--- src/rtl/fetch_queue_pkg.sv ---
// ============================================================================
// fetch_queue_pkg : shared types and constants for the fetch-to-decode queue
// Revision: 1.0
// ============================================================================
`default_nettype none

package fetch_queue_pkg;

  // One fetched instruction with the PC it came from.
  typedef struct packed {
    logic [31:0] pc;
    logic [31:0] instr;
  } fetch_data_t;

  localparam int unsigned FQ_MAX_DEPTH = 16;

  function automatic bit fq_depth_ok(input int unsigned depth);
    return (depth >= 2) && (depth <= FQ_MAX_DEPTH) && ((depth & (depth - 1)) == 0);
  endfunction

endpackage

`default_nettype wire

--- src/rtl/fetch_queue_if.sv ---
// ============================================================================
// fetch_queue_if : push/pop handshake, flush controls and status of the queue
// Revision: 1.0
// ============================================================================
`default_nettype none

interface fetch_queue_if
  import fetch_queue_pkg::*;
#(
  parameter int unsigned DATA_W = $bits(fetch_data_t),
  parameter int unsigned DEPTH  = 4
);
  localparam int unsigned CNT_W = $clog2(DEPTH + 1);

  logic              push_valid;
  logic [DATA_W-1:0] push_data;
  logic              push_ready;
  logic              pop_valid;
  logic [DATA_W-1:0] pop_data;
  logic              pop_ready;
  logic              flush;
  logic              flush_keep;
  logic [CNT_W-1:0]  count;
  logic              almost_full;

  // Fetch/decode side that drives the queue.
  modport master (
    output push_valid, push_data, pop_ready, flush, flush_keep,
    input  push_ready, pop_valid, pop_data, count, almost_full
  );

  // The queue itself.
  modport slave (
    input  push_valid, push_data, pop_ready, flush, flush_keep,
    output push_ready, pop_valid, pop_data, count, almost_full
  );

endinterface

`default_nettype wire

--- src/rtl/fetch_queue.sv ---
// ============================================================================
// fetch_queue : circular buffer between fetch and decode with flush and
//               delay-slot-preserving flush_keep
// Revision: 1.0
// ============================================================================
`default_nettype none

module fetch_queue
  import fetch_queue_pkg::*;
#(
  parameter int unsigned DATA_W = $bits(fetch_data_t),
  parameter int unsigned DEPTH  = 4
) (
  input  wire         clk,
  input  wire         reset,
  fetch_queue_if.slave fq
);

  localparam int unsigned PTR_W = $clog2(DEPTH);
  localparam int unsigned CNT_W = $clog2(DEPTH + 1);

  if (!fq_depth_ok(DEPTH)) begin : g_bad_depth
    $error("fetch_queue: DEPTH must be a power of two between 2 and %0d", FQ_MAX_DEPTH);
  end

  logic [DATA_W-1:0] mem_q [DEPTH];
  logic [DATA_W-1:0] mem_d [DEPTH];
  logic [PTR_W-1:0]  head_q, head_d;
  logic [PTR_W-1:0]  tail_q, tail_d;
  logic [CNT_W-1:0]  count_q, count_d;

  logic              push_ready;
  logic              pop_valid;
  logic              push_fire;
  logic              pop_fire;
  logic [PTR_W-1:0]  head_inc;
  logic [PTR_W-1:0]  head_inc2;
  logic [PTR_W-1:0]  tail_inc;

  assign push_ready = (count_q != CNT_W'(DEPTH));
  assign pop_valid  = (count_q != '0);
  assign push_fire  = fq.push_valid && push_ready;
  assign pop_fire   = pop_valid && fq.pop_ready;
  assign head_inc   = head_q + PTR_W'(1);
  assign head_inc2  = head_q + PTR_W'(2);
  assign tail_inc   = tail_q + PTR_W'(1);

  assign fq.push_ready  = push_ready;
  assign fq.pop_valid   = pop_valid;
  assign fq.pop_data    = mem_q[head_q];
  assign fq.count       = count_q;
  assign fq.almost_full = (count_q >= CNT_W'(DEPTH - 1));

  always_comb begin
    head_d  = head_q;
    tail_d  = tail_q;
    count_d = count_q;
    mem_d   = mem_q;

    if (fq.flush) begin
      tail_d  = head_q;
      count_d = '0;
    end else if (fq.flush_keep) begin
      // Keep only the oldest entry that survives this cycle's pop.
      if (!pop_fire && pop_valid) begin
        tail_d  = head_inc;
        count_d = CNT_W'(1);
      end else if (pop_fire && (count_q >= CNT_W'(2))) begin
        head_d  = head_inc;
        tail_d  = head_inc2;
        count_d = CNT_W'(1);
      end else begin
        // Nothing survives: an incoming push becomes the delay-slot entry.
        head_d  = tail_q;
        tail_d  = tail_q;
        count_d = '0;
        if (push_fire) begin
          mem_d[tail_q] = fq.push_data;
          tail_d        = tail_inc;
          count_d       = CNT_W'(1);
        end
      end
    end else begin
      if (push_fire) begin
        mem_d[tail_q] = fq.push_data;
        tail_d        = tail_inc;
      end
      if (pop_fire) begin
        head_d = head_inc;
      end
      count_d = count_q + CNT_W'(push_fire) - CNT_W'(pop_fire);
    end
  end

  always_ff @(posedge clk) begin
    if (reset) begin
      head_q  <= '0;
      tail_q  <= '0;
      count_q <= '0;
      mem_q   <= '{default: '0};
    end else begin
      head_q  <= head_d;
      tail_q  <= tail_d;
      count_q <= count_d;
      mem_q   <= mem_d;
    end
  end

endmodule

`default_nettype wire

--- src/flat_wrapper.sv ---
// flat-port wrapper written by rule: the top's interface ports become plain ports
module fetch_queue_flat import fetch_queue_pkg::*;
#(
  parameter int unsigned DATA_W = $bits(fetch_data_t),
  parameter int unsigned DEPTH  = 4
)
  (clk, reset, fq_push_valid, fq_push_data, fq_pop_ready, fq_flush, fq_flush_keep, fq_push_ready, fq_pop_valid, fq_pop_data, fq_count, fq_almost_full);
  fetch_queue_if #(.DATA_W(DATA_W), .DEPTH(DEPTH)) fq_i ();
  input  wire clk;
  input  wire reset;
  input wire logic [$bits(fq_i.push_valid)-1:0] fq_push_valid;
  input wire logic [$bits(fq_i.push_data)-1:0] fq_push_data;
  input wire logic [$bits(fq_i.pop_ready)-1:0] fq_pop_ready;
  input wire logic [$bits(fq_i.flush)-1:0] fq_flush;
  input wire logic [$bits(fq_i.flush_keep)-1:0] fq_flush_keep;
  output wire logic [$bits(fq_i.push_ready)-1:0] fq_push_ready;
  output wire logic [$bits(fq_i.pop_valid)-1:0] fq_pop_valid;
  output wire logic [$bits(fq_i.pop_data)-1:0] fq_pop_data;
  output wire logic [$bits(fq_i.count)-1:0] fq_count;
  output wire logic [$bits(fq_i.almost_full)-1:0] fq_almost_full;
  assign fq_i.push_valid = fq_push_valid;
  assign fq_i.push_data = fq_push_data;
  assign fq_i.pop_ready = fq_pop_ready;
  assign fq_i.flush = fq_flush;
  assign fq_i.flush_keep = fq_flush_keep;
  assign fq_push_ready = fq_i.push_ready;
  assign fq_pop_valid = fq_i.pop_valid;
  assign fq_pop_data = fq_i.pop_data;
  assign fq_count = fq_i.count;
  assign fq_almost_full = fq_i.almost_full;
  fetch_queue #(.DATA_W(DATA_W), .DEPTH(DEPTH)) u_core (.clk(clk), .reset(reset), .fq(fq_i));
endmodule
--- config.mk ---
export PLATFORM = asap7
export DESIGN_NAME = fetch_queue_flat
export DESIGN_NICKNAME = d
export VERILOG_FILES = /design/src/rtl/fetch_queue_pkg.sv /design/src/rtl/fetch_queue_if.sv /design/src/rtl/fetch_queue.sv /design/src/flat_wrapper.sv
export SDC_FILE = /design/constraint.sdc
export NUM_CORES = 1
export LEC_CHECK = 0
export BUFFER_PORTS_ARGS = -buffer_cell BUFx2_ASAP7_75t_R
export CAP_MARGIN = 30
export CORE_UTILIZATION = 45
export CORNER = TC
export DETAILED_ROUTE_END_ITERATION = 10
export HOLD_SLACK_MARGIN = 8.0
export PLACE_DENSITY = 0.75
export SLEW_MARGIN = 20
export SYNTH_ARGS = -nofsm -noshare
export SYNTH_HDL_FRONTEND = slang
export SYNTH_SLANG_ARGS = --single-unit
--- constraint.sdc ---
# times in ps, capacitances in fF
create_clock -name clk -period 440 [get_ports clk]
set_input_delay 88 -clock clk [delete_from_list [all_inputs] [get_ports clk]]
set_output_delay 88 -clock clk [all_outputs]
set_load 2 [all_outputs]
# Word level (Yosys, flattened, before mapping)
# Index checks and enable logic that the tools add are counted.
[word_totals]
regBits = 263
in_bits = 70
out_inout_bits = 70
wordCells = 57
[op_classes]
n_addsub = 5
magnitude_cmp = 5
eq_ne = 3
muxes = 23
bitwise = 3
n_reduce_logical = 11
[op_table]
columns = ["cell", "n"]
rows = [
  ["two-way mux 256 bit", 4],
  ["bitwise mux 256 bit", 1],
  ["two-way mux 64 bit", 3],
  ["binary-select mux 64 bit (select 2 bit)", 1],
  ["demux 64 bit (select 2 bit)", 1],
  ["two-way mux 2 bit", 9],
  ["two-way mux 3 bit", 3],
  [">= comparator 3 x 2 -> 1 bit (second input constant)", 2],
  [">= comparator 3 bit (second input constant)", 2],
  ["NOT 2 -> 3 bit", 2],
  ["AND reduction 3 bit", 2],
  ["logical AND 1 bit", 5],
  ["adder 2 x 1 -> 2 bit (second input constant)", 2],
  ["inequality test 2 bit (second input constant)", 2],
  ["adder 3 x 1 -> 3 bit", 1],
  ["less-than comparator 3 x 1 -> 1 bit (second input constant)", 1],
  ["inequality test 3 bit (second input constant)", 1],
  ["nonzero test 3 bit", 1],
  ["subtractor 3 x 1 -> 3 bit", 1],
  ["adder 2 bit (second input constant)", 1],
  ["nonzero test 2 bit", 1],
  ["OR reduction 2 bit", 1],
  ["logical NOT 1 bit", 1],
  ["two-way mux 1 bit", 1],
  ["NOT 1 bit", 1],
]

# Longest topological paths before layout
# Gate-level depths: netlist of run 1.
[depth]
word_depth = 10
mapped_depth = 9
ltp_nobuf = 8

# Worst setup path after synthesis of run 1
# Ideal clock, no wire load.
[synth_timing]
path_type = "input to register"
startpoint = "input fq_pop_ready"
endpoint = "register u_core.mem_q[199] in the netlist's numbering"
setup_time_ps = 20.1
arrival_ps = 306.5
required_ps = 419.9
slack_ps = 113.4
path_stages = 8
path_buffers = 4
cell_sequence = "BUFx4f OA211x2 OA211x2 BUFx6f NAND3x2 BUFx4f BUFx3 OA211x2"
[synth_between]
elab_chain_len = 5
elab_cells_between_ends = 7
classes_between = "eq/ne: 2; reduce/logical: 5"
[synth_lines]
columns = ["element", "line_no", "source"]
rows = [
  ["from (decl)", "flat_wrapper.sv:13", "input wire logic [$bits(fq_i.pop_ready)-1:0] fq_pop_ready;"],
  ["logical AND 1 bit (*)", "fetch_queue.sv:43", "assign pop_fire = pop_valid && fq.pop_ready;"],
  ["logical NOT 1 bit", "fetch_queue.sv:65", "if (!pop_fire && pop_valid) begin"],
  ["logical AND 1 bit", "fetch_queue.sv:65", ""],
  ["inequality test 2 bit (no source line)", "-", ""],
  ["AND reduction 3 bit (no source line) (*)", "-", ""],
  ["to (signal assigned)", "fetch_queue.sv:105", "mem_q <= mem_d;"],
  ["to (decl)", "fetch_queue.sv:26", "logic [DATA_W-1:0] mem_q [DEPTH];"],
]
# Every way passes the cells marked *; elsewhere a longest branch is shown, timed or not.
# A chain may end at the register's enable or synchronous reset.

# Final worst setup path of run 1
[layout_timing]
startpoint = "register u_core.head_q[0]"
endpoint = "output fq_pop_data[17]"
[layout_between]
elab_chain_len = 4
[layout_lines]
columns = ["element", "line_no", "source"]
rows = [
  ["from (decl)", "fetch_queue.sv:28", "logic [PTR_W-1:0] head_q, head_d;"],
  ["from (signal assigned)", "fetch_queue.sv:97", "head_q <= '0;"],
  ["from (signal assigned)", "fetch_queue.sv:102", "head_q <= head_d;"],
  ["NOT 2 -> 3 bit (implied by the code)", "fetch_queue.sv:50", "assign fq.pop_data = mem_q[head_q];"],
  ["binary-select mux 64 bit (select 2 bit)", "fetch_queue.sv:50", ""],
  ["two-way mux 64 bit (implied by the code) (2 in a row)", "fetch_queue.sv:50", ""],
  ["to (decl)", "flat_wrapper.sv:18", "output wire logic [$bits(fq_i.pop_data)-1:0] fq_pop_data;"],
]
# No other way between the ends. The select of a mux whose other input is x is not followed.

==> results of run 1 <==
kinds of logic after synthesis:
| family | Yosys count |
|---|---|
| compound gates | 536 |
| simple gates | 347 |
| flops | 263 |
| buf+inv | 219 |
| xor+xnor | 4 |
| fa+ha+maj | 1 |
cell usage in the layout, fill, tap and decap left out, drive strengths merged, types with 2 or more instances in the layout:
cell    synthesis  routed
AO21          134     134
NAND3           4       4
AOI21           5       5
OA211         324     324
OR4             4       4
OA21            4       4
AND2            2       2
OR2            66      66
OAI21          66      66
XNOR2           4       4
INV            78      79
NOR2            5       5
DFFHQN        263     263
NAND2         260     260
AND3            3       3
AND4            2       2
BUF           141     233
layout make-up:
class	instances	area [um^2]	share of cell area
Clock buffer	53	7.290	0.03621
Inverter	78	3.587	0.01781
Multi-Input combinational cell	888	91.96	0.4567
Sequential cell	263	76.73	0.3811
Tap cell	148	4.316	0.02143
Timing Repair Buffer	180	17.35	0.08617
Timing Repair inverter	1	0.1166	0.0005793
per-layer routing:
layer	vias to the layer above	routed length, um
M1	4934	-
M2	7391	1676
M3	795	1882
M4	112	411
M5	0	105
M6	0	0
M7	-	0
synth_stat cells:
cell      instances
OA211x2         324
DFFHQNx1        263
NAND2x1         260
AO21x1          134
BUFx2            93
INVx1            78
OAI21x1          66
OR2x2            66
BUFx12f          21
BUFx3            19
AOI21x1           5
BUFx4f            5
NOR2x1            5
OA21x2            4
OR4x1             4
XNOR2x2           4
AND3x1            3
BUFx6f            3
NAND3x2           3
AND2x2            2
AND4x1            2
AO32x1            1
AOI211x1          1
AOI22x1           1
FAx1              1
NAND3x1           1
OR3x1             1
worst min path at each step:
stage / startpoint / to / slack (ps) / cells past startpoint
finish: fq_flush_keep / u_core.fq.count[2] / 18 / 3
floorplan: u_core.mem_q[185] / u_core.mem_q[185] / 79 / 2
global placement: u_core.mem_q[176] / u_core.mem_q[176] / 81 / 2
detailed placement: u_core.mem_q[187] / u_core.mem_q[187] / 81 / 2
global route: fq_flush_keep / u_core.fq.count[2] / 10 / 3
CTS: reset / u_core.tail_q[0] / 10 / 2
sequential cells by signal (all words and copies together), names as in the netlist:
register	flops
u_core.head_q	2
u_core.mem_q	256
u_core.tail_q	2
u_core.fq.count	3
worst max-delay path: stages, from the launching register on:
cell,delay (ps)
DFFHQNx3,73
BUFx6f,26
BUFx4f,21
BUFx10,30
OR2x2,28
OAI21x1,8
AO21x1,25
BUFx2,24
through the flow:
step / hold slack [ps] / setup WS, ps / std cells
after global placement: 81.08 / 49.49 / 1543
after CTS: 9.910 / 0.4083 / 1602
after global routing: 10.44 / -7.189 / 1611
after detailed placement: 80.79 / 47.32 / 1543
after floorplan: 79.38 / 113.4 / 1370
final: 17.97 / 10.12 / 1611
power breakdown:
group | total, mW | switching, mW | internal (mW)
clock | 0.548 | 0.249 | 0.299
sequential | 0.767 | 0.0205 | 0.746
combinational | 0.214 | 0.112 | 0.102
total | 1.53 | 0.382 | 1.15
what timing repair did:
action / 4_1_cts / 5_1_grt
gates resized for setup: 11 / 69
pin swaps: 0 / 44
endpoints found under the hold margin: 0 / 2
gates cloned: 2 / 6
setup buffers: 4 / 2
hold buffers: 0 / 1
setup endpoints to repair: 45 / 62
==> reports/metrics.yaml, run 1 <==
worst_setup_path:
  regToRegStartpoint: "u_core.fq.count[2]"
  worst_ep_required_time_ps: 352
  regToRegEndpoint: "u_core.mem_q[243]"
  critPathKind: "flop to primary output"
  arrival_ps: 342
  regToRegSetupSlack_ps: 19
  cp_max_fo: 21
  start_kind: "flop"
  ff2ff_path_depth: 5
  critPathLaunch: "u_core.head_q[0]"
  crit_path_end: "fq_pop_data[17]"
  crit_path_end_kind: "primary output"
logic_synthesis:
  yosys_warnings: 1
  synth_cells: 1370
  synth.area.top_cells: "DFFHQNx1 41%, OA211x2 20%, NAND2x1 12%"
  ys_seq_area_frac: 0.4130
  syn-cell-area_um2: 185.7
  synth_xor_area_frac: 0.003455
  synth_adder_area_share: 0.001099
  yosysTopAreaCell: "DFFHQNx1"
  synth.distinct_cells: 27
  synth_simple_gate_area_share: 0.1676
  synth_top_area_share: 0.4130
  synth_comb_area_leader: "compound AO/OA/AOI/OAI gates"
  synth_compound_area_frac: 0.3158
  ys_ff_latch: 263
  synth.avg_cell_area_um2: 0.1355
  synthesis.nets: 1441
cells_and_area:
  post-route-util: 0.4977
  diodes: 0
  area_growth_pct: 8.433
  final_cell_area_um2: 201.4
  drive_gt1_frac: 0.4545
  nets: 1514
  nFillCells: 1988
run_status:
  status: "finished clean"
pwr:
  power.density_nw_per_um2: 7593
  leakagePower_nw: 210.1
  vdd_ir_drop_max_mv: 2.591
  power.total_mw: 1.529
global_route:
  track_usage: 0.09283
  grt_pass1_wl_um: 6173
  use_m4: 0.02433
  grt_start_max_net_pins: 89
  top_usage_layer: "M2"
  grt-ovfl-total: 0
  grt_pass1_vias: 11860
  globalRoutem2Util: 0.2369
  grt_util_m3: 0.1734
timing:
  relSlewSlack: 0.1340
  post-route-min-period_ps: 429.9
  fin_crit_sh: 0.9770
  slew_violations: 0
  final-setup-viol-count: 0
  worst_pin_slew_ps: 277.1
  finalClockSkew_ps: 6.502
  fmax_ghz: 2.326
  finalHoldViolCount: 0
  totalNegativeSetupSlack_ps: 0
  rsz0062_at_grt: "true"
detailed_routing:
  wl_um: 4076
  drtAntennaViolNets: 0
  drt_pre_antenna_iters: 4
  vias: 13230
  wire_per_inst_um: 2.530
  drt_iter0_drc: 374
  via_per_inst: 8.214
  drc: 0
clock_tree:
  root_buffer: "BUFx4"
  cts.path.max_buffers: 3
  clk_latency_ps: 103
  ctsHtreeMaxLevel: 1
  numCtsBuffers: 31
  clock-sinks: 263
  cts.clk_slew.worst_paths_ps: 15
  tritoncts: "built"
job:
  maxCapViolations: 0
placed_design:
  gp_congestion: 0.5267
  numPortBuffers: 139
  dp_hpwl_um: 2306
  dpl_cell_area_um2: 188.8
die:
  placementRows: 74
  coreArea_um2: 404.6
  dieHeight_um: 22.31
  die_x_um: 22.31
  initial_core_util: 0.4590
  ios: 140
  dieArea_um2: 497.9
worst_hold_path:
  hold_class: "input port to flop"
Power figures use the tool's default switching activity.
==> run 2, diff against run 1 <==
Settings changed: CELL_PAD_IN_SITES_DETAIL_PLACEMENT from default to 0, CELL_PAD_IN_SITES_GLOBAL_PLACEMENT from default to 1, PLACE_DENSITY 0.75 to 0.88.
==> run 2 against run 1 <==
Combinational power fell by 3%. Final cell count shrank 0.12%. Critical path depth is 1 lower. Clock skew barely moved. Count of clock-buffer cells in the layout fell by 1. Global-route usage hardly changed. Non-clock buffer count is the same. Register-to-register slack better by 9 ps. Largest power group unchanged.
==> reports/metrics.yaml, run 2 (synthesized netlist as in run 1, its figures left out) <==
die:
  initial_core_util: 0.4590  # unchanged
  die_x_um: 22.31  # unchanged
  coreArea_um2: 404.6  # unchanged
  ios: 140  # unchanged
  dieArea_um2: 497.9  # unchanged
  placementRows: 74  # unchanged
  dieHeight_um: 22.31  # unchanged
cells_and_area:
  area_growth_pct: 7.263
  drive_gt1_frac: 0.4387  # -0.01580
  nets: 1513  # -0.066%
  largest-register: "u_core.mem_q"
  diodes: 0  # unchanged
  mostFrequentLayoutCells: "324 x OA211x2, 261 x DFFHQNx1, 259 x NAND2x1, 150 x BUFx2, 134 x AO21x1"
  final_cell_area_um2: 199.2  # -1.1%
  nFillCells: 2020  # +1.6%
  final_common_cell: "OA211x2"
  largest_reg_flops: 256  # unchanged
  post-route-util: 0.4923  # -0.005370
timing:
  fin_crit_sh: 0.9753  # -0.001724
  fmax_ghz: 2.330  # +0.18%
  final-setup-viol-count: 0  # unchanged
  fin_ws_ps: 10.87  # +0.7585 ps
  post-route-min-period_ps: 429.1  # -0.7585 ps
  slew_violations: 0  # unchanged
  finalClockSkew_ps: 6.487  # -0.01481 ps
  rsz0062_at_grt: "true"
  worst_pin_slew_ps: 225.1  # -51.99 ps
  relSlewSlack: 0.2965  # +0.1625
  finalHoldViolCount: 0  # unchanged
detailed_routing:
  m3_length_um: 1828  # -2.9%
  vias: 13210  # -0.15%
  drc: 0  # unchanged
  drtAntennaViolNets: 0  # unchanged
  wl_m2_um: 1629  # -2.8%
  drt_pre_antenna_iters: 4  # unchanged
  via_per_inst: 8.211  # about the same
  wire_per_inst_um: 2.477  # -2.1%
  routed-wl-m4_um: 441  # +7.3%
  drt_iter0_drc: 343  # -8.3%
  wl_um: 3985  # -2.2%
placed_design:
  numPortBuffers: 139  # unchanged
  dp_hpwl_um: 2256  # -2.2%
  dpl_cell_area_um2: 188.8  # unchanged
  post-place-ws_ps: 63.27  # +15.95 ps
  gp_congestion: 0.5382  # +2.2%
global_route:
  grt-ovfl-total: 0  # unchanged
  track_usage: 0.09248  # -0.0003446
  grt_start_max_net_pins: 91  # +2.2%
  grt_pass1_wl_um: 6145  # -0.45%
  grt_pass1_vias: 11750  # -0.97%
clock_tree:
  cts.clk_slew.worst_paths_ps: 16  # about the same
  tritoncts: "built"
  cts.path.max_buffers: 3  # unchanged
  numCtsBuffers: 31  # unchanged
  clk_latency_ps: 102  # about the same
  root_buffer: "BUFx4"
  ctsHtreeMaxLevel: 1  # unchanged
  clock-sinks: 263  # unchanged
pwr:
  vdd_ir_drop_max_mv: 2.435  # -6.0%
  seq_power_share: 0.506  # +0.004
  p_int_mw: 1.140  # -0.58%
  p_sw_mw: 0.3749  # -1.7%
  swShare: 0.2474  # -0.002175
  combPwrFrac: 0.137  # -0.003
  leakagePower_nw: 205.2  # -2.3%
  p_clk_frac: 0.357  # about the same
  power.density_nw_per_um2: 7609  # +0.22%
job:
  maxCapViolations: 0  # unchanged
run_status:
  status: "finished clean"
worst_setup_path:
  crit_path_end_kind: "primary output"
  start_kind: "flop"
  critPathKind: "flop to primary output"
  arrival_ps: 341  # about the same
  worst_ep_required_time_ps: 352  # about the same
  cp_max_fo: 26  # +24%
worst_hold_path:
  hold_class: "input port to flop"
## run 2: cell types whose count changed in the layout (fill, tap and decap cells not counted), sizes merged
cell | before | now
BUF | 233 | 232
INV | 79 | 78
## run 2: routing by layer
layer | part of all wire | global-route usage
M2 | 0.41 | 0.2344
M3 | 0.46 | 0.1766
M4 | 0.11 | 0.02603
M5 | 0.022 | 0.01435
M6 | 0 | 0
M7 | 0 | 0
## run 2: worst max-delay path: stages, from the launching register on
cell and delay [ps]:
DFFHQNx3 75, BUFx6f 26, BUFx6f 19, BUFx10 30
OA211x2 36, AO21x1 24, BUFx2 23
## run 2: metrics by stage
stage               total power [mW]  hold slack, ps  std cells  setup TNS (ps)
global route                   1.554           10.74       1609          -8.808
CTS                            1.510           8.255       1595          -29.99
global placement              0.9850           80.97       1539               0
finish                         1.516           17.67       1609               0
floorplan                     0.9457           79.38       1370               0
detailed placement            0.9863           80.90       1539               0
## run 2: power groups by stage
stage,clock network [mW],logic (mW),registers [mW]
after global routing,0.567,0.219,0.767
after floorplan,0,0.159,0.787
after detailed placement,0,0.196,0.791
after CTS,0.543,0.199,0.768
after global placement,0,0.195,0.790
final,0.541,0.208,0.767
## run 2: path summary, 6_finish.rpt
check,from,end,slack (ps),cells after the start
max,u_core.head_q[0],fq_pop_data[29],11,6
max reg2reg,u_core.fq.count[1],u_core.mem_q[174],28,5
min,fq_flush_keep,u_core.fq.count[2],18,3
min reg2reg,u_core.mem_q[131],u_core.mem_q[131],81,2
## run 2: what timing repair did
action / CTS / global route
resized for setup: 3 / 18
endpoints found under the hold margin: 0 / 2
endpoints found under the setup margin: 56 / 63
hold buffers: 0 / 1
setup buffers: 4 / 9
gates cloned: 1 / 4
## run 2: area by class of cell
cell class                 count  area (um^2)  area share
clock buffer                  52        7.217     0.03623
inverter                      78        3.601     0.01808
multi-input combinational    888        90.67      0.4552
sequential                   263        76.73      0.3853
tap                          148        4.316     0.02167
timing repair buffer         180        16.64     0.08352
==> run 3, diff against run 2 <==
Settings changed: BUFFER_PORTS_ARGS -buffer_cell BUFx2_ASAP7_75t_R to default, CAP_MARGIN 30 to default, DONT_BUFFER_PORTS from default to 1, PLACE_DENSITY 0.88 to 0.84, SLEW_MARGIN 20 to 30.
==> run 3 against run 2 <==
Sequential power is essentially flat. Count of clock-buffer cells in the layout rose by 2. Worst setup slack better by 7.1 ps. Final cell count shrank 4.4%. Clock skew grew 0.24 ps. Critical path type unchanged. Largest cell class unchanged. Largest power group unchanged.
==> reports/metrics.yaml, run 3 (synthesized netlist as in run 1, its figures left out) <==
cells_and_area:
  largest_reg_flops: 256  # unchanged
  largest-register: "u_core.mem_q"
  multiInputGateArea_um2: 91.90  # +1.4%
  final_common_cell: "OA211x2"
  final_cell_area_um2: 195.1  # -2.1%
  area_growth_pct: 5.049
  drive_gt1_frac: 0.4256  # -0.01315
  nFillCells: 1958  # -3.1%
  seq_area_um2: 76.73  # unchanged
  diodes: 0  # unchanged
  nets: 1444  # -4.6%
  post-route-util: 0.4821  # -0.01016
  mostFrequentLayoutCells: "324 x OA211x2, 261 x DFFHQNx1, 238 x NAND2x1, 134 x AO21x1, 81 x BUFx2"
detailed_routing:
  drc: 0  # unchanged
  drtAntennaViolNets: 0  # unchanged
  drt_iter0_drc: 371  # +8.2%
  drt_pre_antenna_iters: 4  # unchanged
  wl_um: 3835  # -3.8%
  wire_per_inst_um: 2.492  # +0.61%
  via_per_inst: 8.319  # +1.3%
  vias: 12800  # -3.1%
global_route:
  grt_pass1_vias: 11230  # -4.4%
  grt-ovfl-total: 0  # unchanged
  grt_start_max_net_pins: 114  # +25%
  track_usage: 0.09022  # -0.002265
  grt_pass1_wl_um: 5913  # -3.8%
worst_hold_path:
  min_path_cells: 2  # -1
  hold_class: "input port to flop"
  min_from: "fq_push_valid"
  min_to: "u_core.fq.count[0]"
clock_tree:
  clock-sinks: 263  # unchanged
  root_buffer: "BUFx4"
  numCtsBuffers: 34  # +9.7%
  clk_latency_ps: 96  # -7 ps
  tritoncts: "built"
  cts.path.max_buffers: 3  # unchanged
  cts.clk_slew.worst_paths_ps: 16  # about the same
  ctsHtreeMaxLevel: 2  # +1
die:
  die_x_um: 22.31  # unchanged
  placementRows: 74  # unchanged
  ios: 140  # unchanged
  initial_core_util: 0.4590  # unchanged
  dieArea_um2: 497.9  # unchanged
  dieHeight_um: 22.31  # unchanged
  coreArea_um2: 404.6  # unchanged
worst_setup_path:
  cp_max_fo: 40  # +54%
  path_cells: "BUFx24, OA211x2, AO21x1"
  arrival_ps: 334  # -7 ps
  start_kind: "flop"
  worst_ep_required_time_ps: 352  # about the same
  crit_path_end_kind: "primary output"
  ff2ff_path_depth: 6  # +1
  regToRegSetupSlack_ps: 39  # +11 ps
  cp_num_buf_inv: 1  # -3
  critPathKind: "flop to primary output"
  regToRegStartpoint: "u_core.fq.count[2]"
  cp_slowest_cell: "DFFHQNx3"
  slowest_delay_ps: 82  # +7 ps
  regToRegEndpoint: "u_core.mem_q[87]"
  crit_family: "compound AO/OA/AOI/OAI gates"
timing:
  post-route-min-period_ps: 422.0  # -7.088 ps
  rsz0062_at_grt: "true"
  finalClockSkew_ps: 6.724  # +0.2363 ps
  worst_pin_slew_ps: 202.9  # -22.22 ps
  slew_violations: 0  # unchanged
  final-setup-viol-count: 0  # unchanged
  finalHoldViolCount: 0  # unchanged
  fin_crit_sh: 0.9592  # -0.01611
  fmax_ghz: 2.369  # +1.7%
  relSlewSlack: 0.3659  # +0.06943
pwr:
  leakagePower_nw: 198.0  # -3.5%
  vdd_ir_drop_max_mv: 3.058  # +26%
  power.density_nw_per_um2: 7913  # +4.0%
placed_design:
  gp_congestion: 0.5427  # +0.84%
  numPortBuffers: 0  # -100%
  dp_hpwl_um: 2172  # -3.7%
  dpl_cell_area_um2: 178.9  # -5.2%
job:
  maxCapViolations: 0  # unchanged
run_status:
  status: "finished clean"
run 3: repair_timing:
item                                    CTS  global route
cloned                                    0             2
endpoints found under the setup margin   43            46
hold buffers                             69             2
setup buffers                             1             3
gates resized for setup                   0            34
endpoints found under the hold margin   262             3
pin swaps                                 5            33
run 3: metal layers:
layer | vias up | GRT usage | routed length (um) | share of wire
M7 | - | 0 | 0 | 0
M1 | 4792 | - | - | -
M2 | 7097 | 0.2229 | 1567 | 0.41
M4 | 126 | 0.03097 | 404 | 0.11
M3 | 788 | 0.1660 | 1748 | 0.46
M6 | 0 | 0 | 0 | 0
M5 | 0 | 0.02325 | 114 | 0.030
run 3: worst max path at each step:
stage	from	to	slack, ps	cells after the start
global placement	fq_pop_ready	u_core.mem_q[80]	86	5
detailed placement	u_core.fq.count[2]	u_core.mem_q[74]	82	5
finish	u_core.head_q[0]	fq_pop_data[60]	18	3
global route	u_core.head_q[0]	fq_pop_data[60]	-5	3
CTS	u_core.head_q[0]	fq_pop_data[17]	-0.3	4
floorplan	fq_pop_ready	u_core.mem_q[199]	113	8
run 3: final cells by class:
| cell class | instances | share of cell area |
|---|---|---|
| clock buffers | 54 | 0.04133 |
| flip-flops and latches | 263 | 0.3934 |
| repair buffers | 108 | 0.05374 |
| multi-input cells | 888 | 0.4711 |
| inverters | 78 | 0.01831 |
| well taps | 148 | 0.02212 |
run 3: power by group:
| part | switching [mW] | internal [mW] |
|---|---|---|
| Sequential | 0.0205 | 0.748 |
| Combinational | 0.102 | 0.0827 |
| Clock | 0.251 | 0.340 |
| Total | 0.373 | 1.17 |
run 3: per-stage QoR:
| step | TNS, ps | hold WS, ps | setup WS (ps) | power (mW) | std cells |
|---|---|---|---|---|---|
| after floorplan | 0 | 79.38 | 113.4 | 0.9457 | 1370 |
| after global placement | 0 | 80.99 | 85.77 | 0.9470 | 1407 |
| after detailed placement | 0 | 80.75 | 81.81 | 0.9475 | 1407 |
| after CTS | -0.4962 | 8.656 | -0.2883 | 1.543 | 1531 |
| after global routing | -10.12 | 10.09 | -4.835 | 1.588 | 1539 |
| final | 0 | 21.48 | 17.96 | 1.544 | 1539 |
